===== config.mk =====
export PLATFORM = asap7
export DESIGN_NAME = memory_stage
export DESIGN_NICKNAME = d
export VERILOG_FILES = /design/src/rtl/memory_stage.sv
export SDC_FILE = /design/constraint.sdc
export NUM_CORES = 1
export LEC_CHECK = 0
export ABC_AREA = 1
export BUFFER_PORTS_ARGS = -buffer_cell BUFx2_ASAP7_75t_R
export CORE_AREA = 1 1 17.5 17.7
export CORNER = TC
export DETAILED_ROUTE_END_ITERATION = 7
export DIE_AREA = 0 0 18.5 18.7
export PLACE_DENSITY = 0.88
export SYNTH_ARGS = -nofsm -noshare
export SYNTH_HDL_FRONTEND = slang
export SYNTH_SLANG_ARGS = --single-unit

===== constraint.sdc =====
# times in ps, capacitances in fF
create_clock -name clk -period 331 [get_ports clk]
set_input_delay 33.1 -clock clk [delete_from_list [all_inputs] [get_ports clk]]
set_output_delay 33.1 -clock clk [all_outputs]
set_load 10 [all_outputs]

===== src/rtl/memory_stage.sv =====
// ============================================================================
// Module   : memory_stage
// Purpose  : RV32I load/store stage; drives the req/ack data port and the *_mw writeback bundle.
// Revision : 1.0
// ============================================================================
`default_nettype none

module memory_stage #(
  parameter int XLEN      = 32,
  parameter int OPLEN     = 23,
  parameter int LOAD_BIT  = 20,
  parameter int STORE_BIT = 19,
  parameter int FUNCT3_M  = 18,
  parameter int FUNCT3_L  = 16
) (
  input  logic             clk,
  input  logic             rst,
  input  logic             phase_memory,
  input  logic             jump_state_em,
  input  logic [OPLEN-1:0] decoded_op_em,
  input  logic [4:0]       rdsel_em,
  input  logic [XLEN-1:0]  next_pc_em,
  input  logic [XLEN-1:0]  alu_out_em,
  input  logic [XLEN-1:0]  rs2data_em,
  output logic             dmem_req,
  output logic             dmem_we,
  output logic [XLEN-1:0]  dmem_addr,
  output logic [3:0]       dmem_be,
  output logic [XLEN-1:0]  dmem_wdata,
  input  logic             dmem_ack,
  input  logic [XLEN-1:0]  dmem_rdata,
  output logic             jump_state_mw,
  output logic [OPLEN-1:0] decoded_op_mw,
  output logic [4:0]       rdsel_mw,
  output logic [XLEN-1:0]  next_pc_mw,
  output logic [XLEN-1:0]  alu_out_mw,
  output logic [XLEN-1:0]  mem_out_mw,
  output logic             misalign_mw,
  output logic             stall_memory
);

  typedef enum logic [1:0] {
    IDLE = 2'd0,
    REQ  = 2'd1,
    DONE = 2'd2
  } state_t;

  state_t r_state;
  state_t w_next_state;

  logic [2:0]      w_funct3;
  logic            w_memop;
  logic            w_misaligned;
  logic            w_start;
  logic            w_issue;
  logic [3:0]      w_be;
  logic [XLEN-1:0] w_wdata;
  logic            r_we;
  logic [3:0]      r_be;

  logic [2:0]      w_funct3_mw;
  logic [7:0]      w_ld_byte;
  logic [15:0]     w_ld_half;
  logic [XLEN-1:0] w_ld_data;

  assign w_funct3     = decoded_op_em[FUNCT3_M:FUNCT3_L];
  assign w_memop      = decoded_op_em[LOAD_BIT] | decoded_op_em[STORE_BIT];
  assign w_misaligned = (w_funct3[1:0] == 2'b11)
                      | ((w_funct3[1:0] == 2'b01) & alu_out_em[0])
                      | ((w_funct3[1:0] == 2'b10) & (alu_out_em[1:0] != 2'b00));
  assign w_start      = (r_state == IDLE) & phase_memory;
  assign w_issue      = w_start & w_memop & ~w_misaligned;

  assign stall_memory = w_issue | (r_state == REQ);
  assign dmem_req     = (r_state == REQ);
  assign dmem_we      = (r_state == REQ) & r_we;
  assign dmem_be      = (r_state == REQ) ? r_be : 4'b0000;

  always_comb begin
    w_next_state = r_state;
    case (r_state)
      IDLE:    if (w_issue) w_next_state = REQ;
      REQ:     if (dmem_ack) w_next_state = DONE;
      DONE:    w_next_state = IDLE;
      default: w_next_state = IDLE;
    endcase
  end

  // Stores replicate the operand across all lanes so the byte enables alone pick the target.
  always_comb begin
    w_be    = 4'b1111;
    w_wdata = rs2data_em;
    if (decoded_op_em[STORE_BIT]) begin
      case (w_funct3[1:0])
        2'b00: begin
          w_be    = 4'b0001 << alu_out_em[1:0];
          w_wdata = {4{rs2data_em[7:0]}};
        end
        2'b01: begin
          w_be    = 4'b0011 << alu_out_em[1:0];
          w_wdata = {2{rs2data_em[15:0]}};
        end
        default: begin
          w_be    = 4'b1111;
          w_wdata = rs2data_em;
        end
      endcase
    end
  end

  // The captured address and opcode select the lane during REQ.
  assign w_funct3_mw = decoded_op_mw[FUNCT3_M:FUNCT3_L];
  assign w_ld_byte   = dmem_rdata[{alu_out_mw[1:0], 3'b000} +: 8];
  assign w_ld_half   = alu_out_mw[1] ? dmem_rdata[31:16] : dmem_rdata[15:0];

  always_comb begin
    w_ld_data = dmem_rdata;
    case (w_funct3_mw[1:0])
      2'b00:   w_ld_data = {{(XLEN-8){~w_funct3_mw[2] & w_ld_byte[7]}}, w_ld_byte};
      2'b01:   w_ld_data = {{(XLEN-16){~w_funct3_mw[2] & w_ld_half[15]}}, w_ld_half};
      default: w_ld_data = dmem_rdata;
    endcase
  end

  always_ff @(posedge clk) begin
    if (rst) begin
      r_state       <= IDLE;
      r_we          <= 1'b0;
      r_be          <= 4'b0000;
      dmem_addr     <= '0;
      dmem_wdata    <= '0;
      jump_state_mw <= 1'b0;
      decoded_op_mw <= '0;
      rdsel_mw      <= '0;
      next_pc_mw    <= '0;
      alu_out_mw    <= '0;
      mem_out_mw    <= '0;
      misalign_mw   <= 1'b0;
    end else begin
      r_state <= w_next_state;
      if (w_start) begin
        jump_state_mw <= jump_state_em;
        decoded_op_mw <= decoded_op_em;
        rdsel_mw      <= rdsel_em;
        next_pc_mw    <= next_pc_em;
        alu_out_mw    <= alu_out_em;
        misalign_mw   <= w_memop & w_misaligned;
        mem_out_mw    <= '0;
      end
      if (w_issue) begin
        r_we       <= decoded_op_em[STORE_BIT];
        r_be       <= w_be;
        dmem_addr  <= {alu_out_em[XLEN-1:2], 2'b00};
        dmem_wdata <= w_wdata;
      end
      if ((r_state == REQ) && dmem_ack) begin
        mem_out_mw <= decoded_op_mw[LOAD_BIT] ? w_ld_data : '0;
      end
    end
  end

endmodule

`default_nettype wire


=== Yosys cells after proc, flatten, opt, wreduce, memory -nomap -nowiden ===
Index checks and enable logic that the tools add are counted.

* Register bits: 195
* Bits in latches: 0
* RAM bits: 0
* Bits in read-only memories: 0
* Bits of input ports: 161
* Output and inout bits: 197
* Logic and storage cells: 57
* Memories: 0

* Add/sub/neg operators: 0
* $mul: 0
* Divide/modulo/power cells: 0
* Magnitude comparators: 0
* Equal/unequal tests: 7
* Shift-type cells: 3
* Mux-type cells: 13
* Bitwise logic cells: 15
* Reduce and logical (&&, ||, !) cells: 7

{| class="wikitable"
|+ Operators with widths
! cell !! count
|-
| $mux 32 || 4
|-
| $pmux 32 s2 || 2
|-
| $shiftx 32x6->8 || 1
|-
| $mux 16 || 1
|-
| $and 1x1->1 || 9
|-
| $mux 4 || 2
|-
| $pmux 4 s2 || 1
|-
| $eq 2x1->1 const B || 3
|-
| $logic_not 2->1 || 3
|-
| $eq 2x2->1 const B || 2
|-
| $mux 2 || 2
|-
| $or 1x1->1 || 4
|-
| $pmux 2 s2 || 1
|-
| $reduce_bool 2->1 || 2
|-
| $shl 1x2->4 const A || 1
|-
| $shl 2x2->4 const A || 1
|-
| $ne 2x1->1 const B || 1
|-
| $ne 2x2->1 const B || 1
|-
| $not 1->1 || 2
|-
| $reduce_and 2->1 || 1
|-
| $logic_and 1x1->1 || 1
|}

=== Logic depth before layout (Yosys ltp) ===
Gate-level depths: netlist of the first run.

* Depth after elaboration: 8
* Mapped depth: 9
* Depth with buffers taken out: 8

=== Worst setup path before layout of the first run ===
No wires, ideal clock.

* Path kind: reg-to-output
* From: reg r_state[1]
* To: out stall_memory
* Arrival: 267.2 ps
* Data required time: 297.9 ps
* Setup slack: 30.7 ps
* Stages on the path, launching flop included: 8
* Buffers on the path: 3
* Cell sequence: DFFHQNx1 > BUFx6f > AND3x2 > NAND2x1 > AOI21x1 > BUFx6f > BUFx4f > AO21x1

* Word-level cells in the longest chain between the ends: 5
* Elaborated cells between the ends (all ways): 6
* Those cells by class: 1 x eq/ne; 4 x bitwise; 1 x reduce/logical

{| class="wikitable"
|+ Ends and longest elaborated chain
! item !! line !! source
|-
| start, declared || 48 || <nowiki>state_t r_state;</nowiki>
|-
| start signal, assigned || 140 || <nowiki>r_state <= w_next_state;</nowiki>
|-
| $logic_not 2->1 || 71 || <nowiki>assign w_start = (r_state == IDLE) & phase_memory;</nowiki>
|-
| $and 1x1->1 || 71 ||
|-
| $and 1x1->1 (2 in a row) || 72 || <nowiki>assign w_issue = w_start & w_memop & ~w_misaligned;</nowiki>
|-
| $or 1x1->1 * || 74 || <nowiki>assign stall_memory = w_issue | (r_state == REQ);</nowiki>
|-
| end, declared || 39 || <nowiki>output logic stall_memory</nowiki>
|}

Mark *: on every way between the ends. The rest lies on a longest branch, timed or not.

=== Final worst setup path of the first run ===
* From: reg alu_out_mw[1]
* To: out alu_out_mw[1]

{| class="wikitable"
|+ RTL lines
! item !! line !! source
|-
| start, declared || 36 || <nowiki>output logic [XLEN-1:0] alu_out_mw,</nowiki>
|-
| start signal, assigned || 146 || <nowiki>alu_out_mw <= alu_out_em;</nowiki>
|}

No word-level cell between the ends.

==> summary.txt, run 1 <==
Worst setup path
  • Crit start category: flop
  • Reg2reg setup slack: ~24 ps
  • CP Capture Type: primary output
  • WP data arrival: between 200 and 300 ps
  • Crit-path max FO: 9
  • Reg2Reg Depth: 6
  • CP startpoint: alu_out_mw[1]$_SDFFE_PP0P_
  • Worst R2R End: decoded_op_mw[5]$_SDFFE_PP0P_
  • Crit Path Class: reg2out
  • Worst setup endpoint: alu_out_mw[1]
  • Data required, critical path: 298 ps
  • RR Startpoint: r_state[1]$_SDFFE_PP0P_

Timing
  • Fin. Hold Viols: 0
  • Final worst-path cycle share: between 90 and 100%
  • Slew @ Worst Pin: ~270 ps
  • Relative slew slack: ~17%
  • Tmin final: around 320 ps
  • Max Clk Rate: 3.14 GHz
  • Final Setup Violations: 0
  • Skew final: about 4.5 ps
  • Final Slew Violations: 0
  • RSZ-0062 raised after global routing: no
  • Fin Setup TNS: 0 ps

Clock network
  • Htree depth: 4
  • CTS root buf: BUFx4
  • Worst skew pair latency: 85 ps
  • Clock slew at reported path FFs: 21 ps
  • TritonCTS clock tree: built
  • CTS sink count: roughly 200
  • Longest Clk Path Bufs: 2
  • CTS Buf Count: 17

Cells and area
  • # fillers: ~1200
  • Design area: just under 200 um2
  • Final net count: 1967
  • Layout cell share with drive strength beyond 1: a little over half
  • Antenna Cells: 0
  • Reg area: between 50 and 60 um2
  • Area of the multi-input gates: 65.3 um2
  • Area grow syn2layout: 41.2%

Floorplanning
  • Die width: around 19 um
  • Die Y: ~19 um
  • Starting Density: 51.0%
  • Die area: around 350 um2
  • Row count: a little over 60
  • Core ar.: around 270 um2
  • I/O pin count: between 300 and 400

Place
  • Port bufs: around 360
  • Placement-stage cell area: ~170 um2
  • RePlAce Congestion: around 0.58
  • HPWL Detailed: 2.63 mm

GRT
  • Vias in the first global route: 12200
  • Grt M2 use: between 20% and 30%
  • GRT Total Usage: about 14%
  • Largest net degree at the start of global routing: 87
  • M3 Use GR: a little under a third
  • Global-route wire length before repair: ~6 mm
  • GR Util M4: under 10%
  • Global routing's busiest layer: M3
  • Remaining global-route overflow: 0

Logic synthesis
  • Syn Inst Count: around 1200
  • Area contributors post-synth: DFFHQNx1, OA21x2, NAND2x1, AOI21x1, INVx1
  • #FFs+latches synth: ~200
  • Syn. warnings: 1
  • Sequential share of the synthesized area: around two fifths
  • Synth Flop Type: DFFHQNx1
  • Mean Syn Cell Area: ~0.12 um2
  • Asr flop ratio synth: 0%
  • Share of the synthesized area in the top cell type: around 41%
  • Synth unique cells: 20
  • Post-synthesis cell area: 138 um2
  • Area leader, netlist: DFFHQNx1

Min path
  • Hold Path Class: in2reg
  • Hold_sp: next_pc_em[16]

Run status
  • Status: complete, no violations

Drt
  • Initial DRC Count: around 170
  • DRC: 0
  • Wire per inst: 2.11 um
  • Routed wire length: roughly 4.1 mm
  • Via count: around 13000
  • DRT antenna net count: 0
  • DR pass1 iterations: 6
  • Via density per instance: 6.59

Pwr
  • Peak supply drop: a little under 5 mV
  • Static Leak: approximately 180 nW
  • Pwr Density: 9940 nW/um2

Job
  • Max-Cap Viols: 0
## final cells by class
class	instances	area share [%]
sequential	195	29.1
clock buffer	19	1.80
tap	122	1.82
inverter	233	5.27
clock inverter	13	1.41
tie	2	0.0448
multi-input combinational	646	33.4
timing repair buffer	711	27.2
## registers in the layout, summed over array words and instances (netlist names)
register / cells
r_state: 2
dmem_wdata: 32
r_we: 1
jump_state_mw: 1
next_pc_mw: 32
misalign_mw: 1
mem_out_mw: 32
r_be: 4
alu_out_mw: 32
decoded_op_mw: 23
rdsel_mw: 5
dmem_addr: 30
## per-stage QoR
stage | cells | hold slack (ps) | setup slack (ps) | power (mW) | util, %
after detailed placement | 1585 | 60.6 | 34.1 | 1.34 | 60.9
final | 1941 | 3.66 | 13.0 | 1.94 | 72.1
after global placement | 1585 | 60.4 | 39.7 | 1.34 | 60.9
after global routing | 1941 | -0.720 | 1.42 | 1.98 | 72.1
after CTS | 1905 | 0.265 | 0.704 | 1.93 | 71.1
after floorplan | 1155 | 43.0 | 30.7 | 1.23 | -
## cell usage in the layout, fill, tap and decap left out, types with 3 or more instances in the layout
cell / count
AND2x2: 27
AND3x1: 15
AO21x1: 26
AO22x1: 9
AOI21x1: 104
BUFx10: 16
BUFx2: 674
BUFx3: 26
BUFx6f: 12
CKINVDCx8: 3
DFFHQNx1: 195
INVx1: 228
INVx2: 3
INVx3: 3
INVx6: 4
NAND2x1: 160
NOR2x1: 22
OA21x2: 211
OAI21x1: 67
## worst max-delay path, stage by stage, from the launching register on
cell	delay (ps)
DFFHQNx1	70
BUFx3	38
INVx1	38
BUFx2	51
## worst min path at each step
stage	slack (ps)	to	depth (start not counted)
after CTS	0.3	decoded_op_mw[6]$_SDFFE_PP0P_	4
after floorplan	43	dmem_addr[11]$_SDFFE_PP0P_	2
after detailed placement	61	rdsel_mw[1]$_SDFFE_PP0P_	2
after global placement	60	next_pc_mw[3]$_SDFFE_PP0P_	2
final	4	next_pc_mw[16]$_SDFFE_PP0P_	4
after global routing	-0.7	next_pc_mw[19]$_SDFFE_PP0P_	4
## cells by family after synthesis
| family | share of synthesized area [%] |
|---|---|
| buf+inv | 11.9 |
| compound gates | 32.5 |
| flops | 41.1 |
| simple gates | 14.5 |
| other cells | 0.0316 |
## where the power goes
group | total (mW) | switching (mW) | internal [mW]
clock | 0.548 | 0.299 | 0.249
sequential | 0.771 | 0.0152 | 0.756
combinational | 0.623 | 0.393 | 0.230
## Yosys cell counts (2+ instances only)
master	instances
INVx2	3
AO22x1	9
BUFx3	10
AO21x1	26
OAI21x1	67
DFFHQNx1	195
NAND2x1	162
AND2x2	27
AND3x1	15
INVx1	230
AOI21x1	104
BUFx2	63
BUFx4f	4
OA21x2	211
NOR2x1	22
BUFx6f	2
## layer usage
metal / wire length (um) / vias up
M2: 1250 / 6596
M5: 212 / 2
M1: - / 4907
M3: 2110 / 1038
M4: 511 / 249
M6: 0 / 2
M7: 6 / -
## what timing repair did
item                                   CTS  global route
endpoints found under the hold margin  190            35
pin swaps                                2             2
hold buffers                           284            35
setup endpoints to repair                1             1
resized for setup                        5             1
setup buffers                            4             2
Note: power is estimated with default switching activity, not from simulation.
==> inputs of run 2 (changes only) <==
ABC_AREA = default   (was 1)
CORE_AREA = 1 1 17.1 17.3   (was 1 1 17.5 17.7)
DIE_AREA = 0 0 18.1 18.3   (was 0 0 18.5 18.7)
PLACE_DENSITY = 0.89   (was 0.88)
==> run 2 against run 1 <==
Net effect:
- first-iteration DRC count up 89%
- synthesized cell count down 8.9%
- clock-buffer cell count unchanged
- clock power up 7.5%
- sequential power up 0.8%
- maximum frequency down 0.58%
- cell area down 8.3%
- clock skew up 1.4 ps
- critical path type unchanged
- highest routed layer is now M5
==> summary.txt, run 2 <==
Logic synthesis
  • Commonest cells post-synth: INVx1, DFFHQNx1, OA211x2
  • Mean Syn Cell Area: between 0.1 and 0.15 um2
  • Area leader, netlist: DFFHQNx1
  • Asr flop ratio synth: 0%
  • Sequential share of the synthesized area: between 40 and 50%
  • Post-synthesis cell area: approximately 130 um2
  • Synth unique cells: 34
  • Synth Flop Type: DFFHQNx1
  • Share of the synthesized area in the top cell type: ~43%
  • Syn Inst Count: between 1000 and 1500
  • Most frequent cell after synthesis: INVx1
  • Syn. warnings: 1
  • Area contributors post-synth: DFFHQNx1, OA211x2, OR2x2, INVx1, AO21x1
  • #FFs+latches synth: 195

Clock network
  • Worst skew pair latency: around 86 ps
  • CTS root buf: BUFx4
  • CTS Buf Count: 17
  • Longest Clk Path Bufs: 2
  • CTS sink count: ~200
  • Htree depth: 4
  • TritonCTS clock tree: built
  • Clock slew at reported path FFs: roughly 21 ps

Pwr
  • Clock group share of total power: 30.3%
  • Static Leak: about 160 nW
  • Net Sw Frac: between 30% and 40%
  • Peak supply drop: between 5 and 6 mV
  • Internal Pwr Total: between 1 and 1.5 mW
  • Total Power: about 2 mW
  • P_sw: around 0.69 mW
  • Seq pwr share: 40.0%
  • Combinational share of power: a little under 30%
  • Pwr Density: 10800 nW/um2

Cells and area
  • Most common cell after layout, fill and taps aside: BUFx2
  • Antenna Cells: 0
  • Design area: roughly 180 um2
  • Final net count: around 1700
  • Final std cells w/o fill: 1692
  • # fillers: roughly 1100
  • Area of the multi-input gates: approximately 60 um2
  • Layout cell share with drive strength beyond 1: between 50 and 60%
  • Most frequent cells in the layout: BUFx2, INVx1, DFFHQNx1
  • Area grow syn2layout: 35.4%
  • Reg area: between 50 and 60 um2

GRT
  • Grt M2 use: roughly 28%
  • Global-route wire length before repair: about 5.7 mm
  • Global routing's busiest layer: M2
  • Remaining global-route overflow: 0
  • GR Util M4: roughly 5%
  • Largest net degree at the start of global routing: 92
  • GRT Total Usage: roughly an eighth
  • Vias in the first global route: 11300
  • M3 Use GR: between 20% and 30%

Floorplanning
  • Starting Density: between 50% and 60%
  • Die area: ~330 um2
  • Die width: 18.1 um
  • Row count: 60
  • Die Y: about 18 um
  • Core ar.: around 260 um2
  • I/O pin count: ~360

Timing
  • Relative slew slack: between 50% and 60%
  • Skew final: about 6 ps
  • Final worst-path cycle share: between 90% and 100%
  • Final Setup Violations: 0
  • Fin. Hold Viols: 0
  • Tmin final: around 320 ps
  • Hold Worst Slack: ~2.4 ps
  • Final Slew Violations: 0
  • Slew @ Worst Pin: 137 ps
  • Max Clk Rate: 3.13 GHz

Worst setup path
  • CP max stage cell: DFFHQNx1
  • Max stage delay on crit path: ~65 ps
  • Crit-path max FO: 40
  • Reg2Reg Depth: 7
  • Worst-path cell chain: NAND3x2 -> NOR2x2 -> BUFx12f -> AO21x1 -> BUFx4f
  • Crit start category: flop
  • Data required, critical path: about 300 ps
  • Crit-path leading delay family: flip-flops
  • WP depth: 5
  • WP data arrival: between 200 and 300 ps
  • Number of buffers and inverters on the critical path: 2
  • CP Capture Type: primary output
  • Crit Path Class: reg2out

Drt
  • DRC: 0
  • Initial DRC Count: about 320
  • Via density per instance: ~7.1
  • Routed wire length: between 3 and 4 mm
  • DR pass1 iterations: 4
  • Wire length on M2: approximately 1.2 mm
  • DR WL M3: 1.80 mm
  • Wire per inst: between 2 and 2.5 um
  • Wire length on M4: roughly 560 um
  • DRT antenna net count: 0
  • Via count: between 10000 and 15000

Place
  • Placed Cells: ~1500
  • HPWL Detailed: 2.45 mm
  • Placement-stage cell area: 157 um2
  • RePlAce Congestion: around 0.57
  • Port bufs: 355

Min path
  • Hold Path Class: in2reg
  • Hold-critical path depth: 3

Run status
  • Status: complete, no violations

Job
  • Max-Cap Viols: 0
-- run 2: what timing repair did --
action / 4_1_cts / 5_1_grt
gates resized for setup: 3 / 4
setup endpoints to repair: 1 / 2
endpoints found under the hold margin: 147 / 2
pin swaps: 0 / 2
hold buffers: 192 / 2
setup buffers: 2 / 3
-- run 2: worst paths after layout --
path	startpoint	endpoint	slack (ps)
worst max-delay path	r_state[0]$_SDFFE_PP0P_	stall_memory	11
worst min-delay path	rst	dmem_wdata[30]$_SDFFE_PP0P_	2
worst max register to register	r_state[0]$_SDFFE_PP0P_	r_be[3]$_SDFFE_PP0P_	38
worst min register to register	r_be[2]$_SDFFE_PP0P_	r_be[2]$_SDFFE_PP0P_	62
-- run 2: layout make-up --
class | instances | share of cell area, %
clock inverters | 13 | 1.65
clock buffers | 19 | 2.16
well taps | 120 | 1.95
repair buffers | 575 | 24.0
multi-input cells | 564 | 33.3
flip-flops and latches | 195 | 31.7
inverters | 204 | 5.07
tie cells | 2 | 0.0488
-- run 2: worst reg2reg max path, stage by stage (launching register included) --
cell and delay [ps]:
DFFHQNx1 65, NAND3x2 31, NOR2x2 19, BUFx3 24, NAND2x2 34, BUFx3 55
NAND2x1 22, OA211x2 37
-- run 2: logic make-up after synthesis --
family                 Yosys count  synth area share, %
AO/OA/AOI/OAI                  342                 30.1
buffers and inverters          291                 12.0
AND/OR/NAND/NOR                222                 14.9
flip-flops                     195                 43.0
other                            1               0.0330
-- run 2: power groups by stage --
stage / registers, mW / clock network (mW) / logic, mW
floorplan: 0.800 / 0 / 0.419
global placement: 0.802 / 0 / 0.525
detailed placement: 0.803 / 0 / 0.529
CTS: 0.777 / 0.592 / 0.570
global route: 0.778 / 0.611 / 0.594
finish: 0.777 / 0.589 / 0.578
-- run 2: metrics by stage --
stage / util [%] / setup TNS, ps / setup WS, ps
finish: 69.0 / 0 / 11.2
global route: 69.0 / -0.621 / -0.621
CTS: 68.7 / 0 / 0.672
detailed placement: 60.6 / 0 / 45.9
global placement: 60.6 / 0 / 50.2
floorplan: - / 0 / 66.4
-- run 2: metal layers --
layer  vias to the layer above  share of wire [%]
M1                        4523                  -
M3                        1153                 48
M7                           -                  0
M5                           0                5.8
M4                         241                 15
M6                           0                  0
M2                        6103                 31
==> inputs of run 3 (changes only) <==
ABC_CLOCK_PERIOD_IN_PS = 331   (was default)
HOLD_SLACK_MARGIN = 5.0   (was default)
==> run 3 against run 2 <==
Net effect:
- non-clock buffer count is 14 higher
- worst setup slack hardly changed
- clock skew is 0.29 ps lower
- clock power hardly changed
- cell area is 0.57% higher
- maximum frequency hardly changed
- sequential power hardly changed
- critical endpoint unchanged
- largest power group unchanged
==> summary.txt, run 3 (same netlist as run 2, synthesis figures left out) <==
Pwr
  • Peak supply drop: 5.14 mV
  • Static Leak: ~160 nW
  • Pwr Density: between 10000 and 15000 nW/um2

Drt
  • DR WL M3: roughly 1.8 mm
  • DR top layer: M6
  • Wire per inst: ~2.2 um
  • DR pass1 iterations: 4
  • Wire length on M4: around 570 um
  • DRC: 0
  • DRT antenna net count: 0
  • Via count: roughly 12000
  • Via density per instance: roughly 7.1
  • Routed wire length: about 3.8 mm
  • Initial DRC Count: approximately 310
  • Wire length on M2: between 1 and 1.5 mm

Timing
  • Final Slew Violations: 0
  • Max Clk Rate: 3.13 GHz
  • Slew @ Worst Pin: approximately 130 ps
  • Tmin final: between 300 and 400 ps
  • Relative slew slack: roughly three fifths
  • Fin. Hold Viols: 0
  • Final worst-path cycle share: 96.6%
  • Hold Worst Slack: just under 10 ps
  • Skew final: around 5.7 ps
  • Final Setup Violations: 0

Cells and area
  • Layout cell share with drive strength beyond 1: approximately 60%
  • Most frequent cells in the layout: BUFx2, INVx1, DFFHQNx1
  • Final net count: ~1700
  • Area grow syn2layout: 36.2%
  • Most common cell after layout, fill and taps aside: BUFx2
  • Antenna Cells: 0
  • Core Util, Final: about 69%
  • Final std cells w/o fill: about 1700

Worst setup path
  • RR Startpoint: r_state[0]$_SDFFE_PP0P_
  • CP Capture Type: primary output
  • Data required, critical path: 298 ps
  • Crit start category: flop
  • Worst setup endpoint: stall_memory
  • Reg2reg setup slack: a little under 40 ps
  • CP max stage cell: DFFHQNx1
  • Max stage delay on crit path: 65 ps
  • Crit-path leading delay family: flip-flops
  • CP startpoint: r_state[0]$_SDFFE_PP0P_
  • Crit Path Class: reg2out
  • Worst-path cell chain: NAND3x2 -> NOR2x2 -> BUFx12f -> AO21x1 -> BUFx4f
  • Number of buffers and inverters on the critical path: 2
  • Crit-path max FO: 40
  • WP data arrival: between 200 and 300 ps
  • WP depth: 5
  • Worst R2R End: r_be[3]$_SDFFE_PP0P_
  • Reg2Reg Depth: 7

Min path
  • Hold Path Class: in2reg

GRT
  • Global-route wire length before repair: about 5.8 mm
  • Remaining global-route overflow: 0
  • Largest net degree at the start of global routing: between 90 and 100
  • GRT Total Usage: between 10% and 20%
  • Vias in the first global route: around 11000

Place
  • Placed Cells: around 1500
  • Port bufs: ~360
  • RePlAce Congestion: 0.573
  • HPWL Detailed: roughly 2.5 mm

Floorplanning
  • Die width: 18.1 um
  • I/O pin count: ~360
  • Row count: 60
  • Die area: 331 um2
  • Core ar.: 260 um2
  • Die Y: ~18 um
  • Starting Density: 51.0%

Run status
  • Status: complete, no violations

Job
  • Max-Cap Viols: 0

Clock network
  • Worst skew pair latency: between 80 and 90 ps
  • TritonCTS clock tree: built
  • Clock slew at reported path FFs: ~20 ps
  • CTS sink count: around 200
  • CTS Buf Count: 17
  • CTS root buf: BUFx4
  • Htree depth: 4
  • Longest Clk Path Bufs: 2
[run 3: layout make-up]
type	instances	area, um2
repair buffers	589	44.1
flip-flops and latches	195	56.9
clock inverters	13	2.96
well taps	120	3.50
multi-input cells	564	59.7
fillers	1076	79.6
tie cells	2	0.0875
inverters	204	9.08
clock buffers	19	3.88
[run 3: worst min-delay path by stage]
stage | startpoint | endpoint | slack (ps) | depth (start not counted)
2_1_floorplan | dmem_ack | r_state[1]$_SDFFE_PP0P_ | 35 | 1
3_3_place_gp | r_be[2]$_SDFFE_PP0P_ | r_be[2]$_SDFFE_PP0P_ | 61 | 1
3_5_place_dp | dmem_ack | r_state[1]$_SDFFE_PP0P_ | 60 | 2
4_1_cts | rst | r_be[0]$_SDFFE_PP0P_ | 6 | 3
5_1_grt | alu_out_em[17] | dmem_addr[17]$_SDFFE_PP0P_ | 6 | 4
6_report | rs2data_em[8] | dmem_wdata[8]$_SDFFE_PP0P_ | 10 | 5
[run 3: repair_timing]
| item | in CTS | in global routing |
|---|---|---|
| setup buffers | 2 | 3 |
| hold buffers | 207 | 1 |
| pin swaps | 0 | 2 |
| resized for setup | 3 | 4 |
| hold endpoints to repair | 179 | 5 |
| endpoints found under the setup margin | 1 | 2 |
[run 3: metal layers]
layer / vias up / track usage (%)
M1: 4551 / -
M2: 6142 / 28.1
M3: 1185 / 27.1
M4: 231 / 5.15
M5: 2 / 4.94
M6: 0 / 0
M7: - / 0
[run 3: metrics by stage]
stage	power [mW]	worst slack, ps	setup TNS (ps)	instance area, um2
after floorplan	1.22	66.4	0	132
after detailed placement	1.33	45.9	0	157
after global placement	1.33	50.2	0	157
after CTS	1.94	0.672	0	180
after global routing	1.99	-0.846	-0.846	180
final	1.95	11.1	0	180
[run 3: power by group]
part           internal, mW  switching [mW]  leakage (nW)
Clock                 0.278           0.310          8.16
Combinational         0.223           0.358           113
Sequential            0.758          0.0193          43.8
[run 3: worst min-delay path, cell delays in order]
cell,delay (ps)
BUFx2,15
BUFx2,18
INVx1,11
AO21x1,17
AOI221x1,14
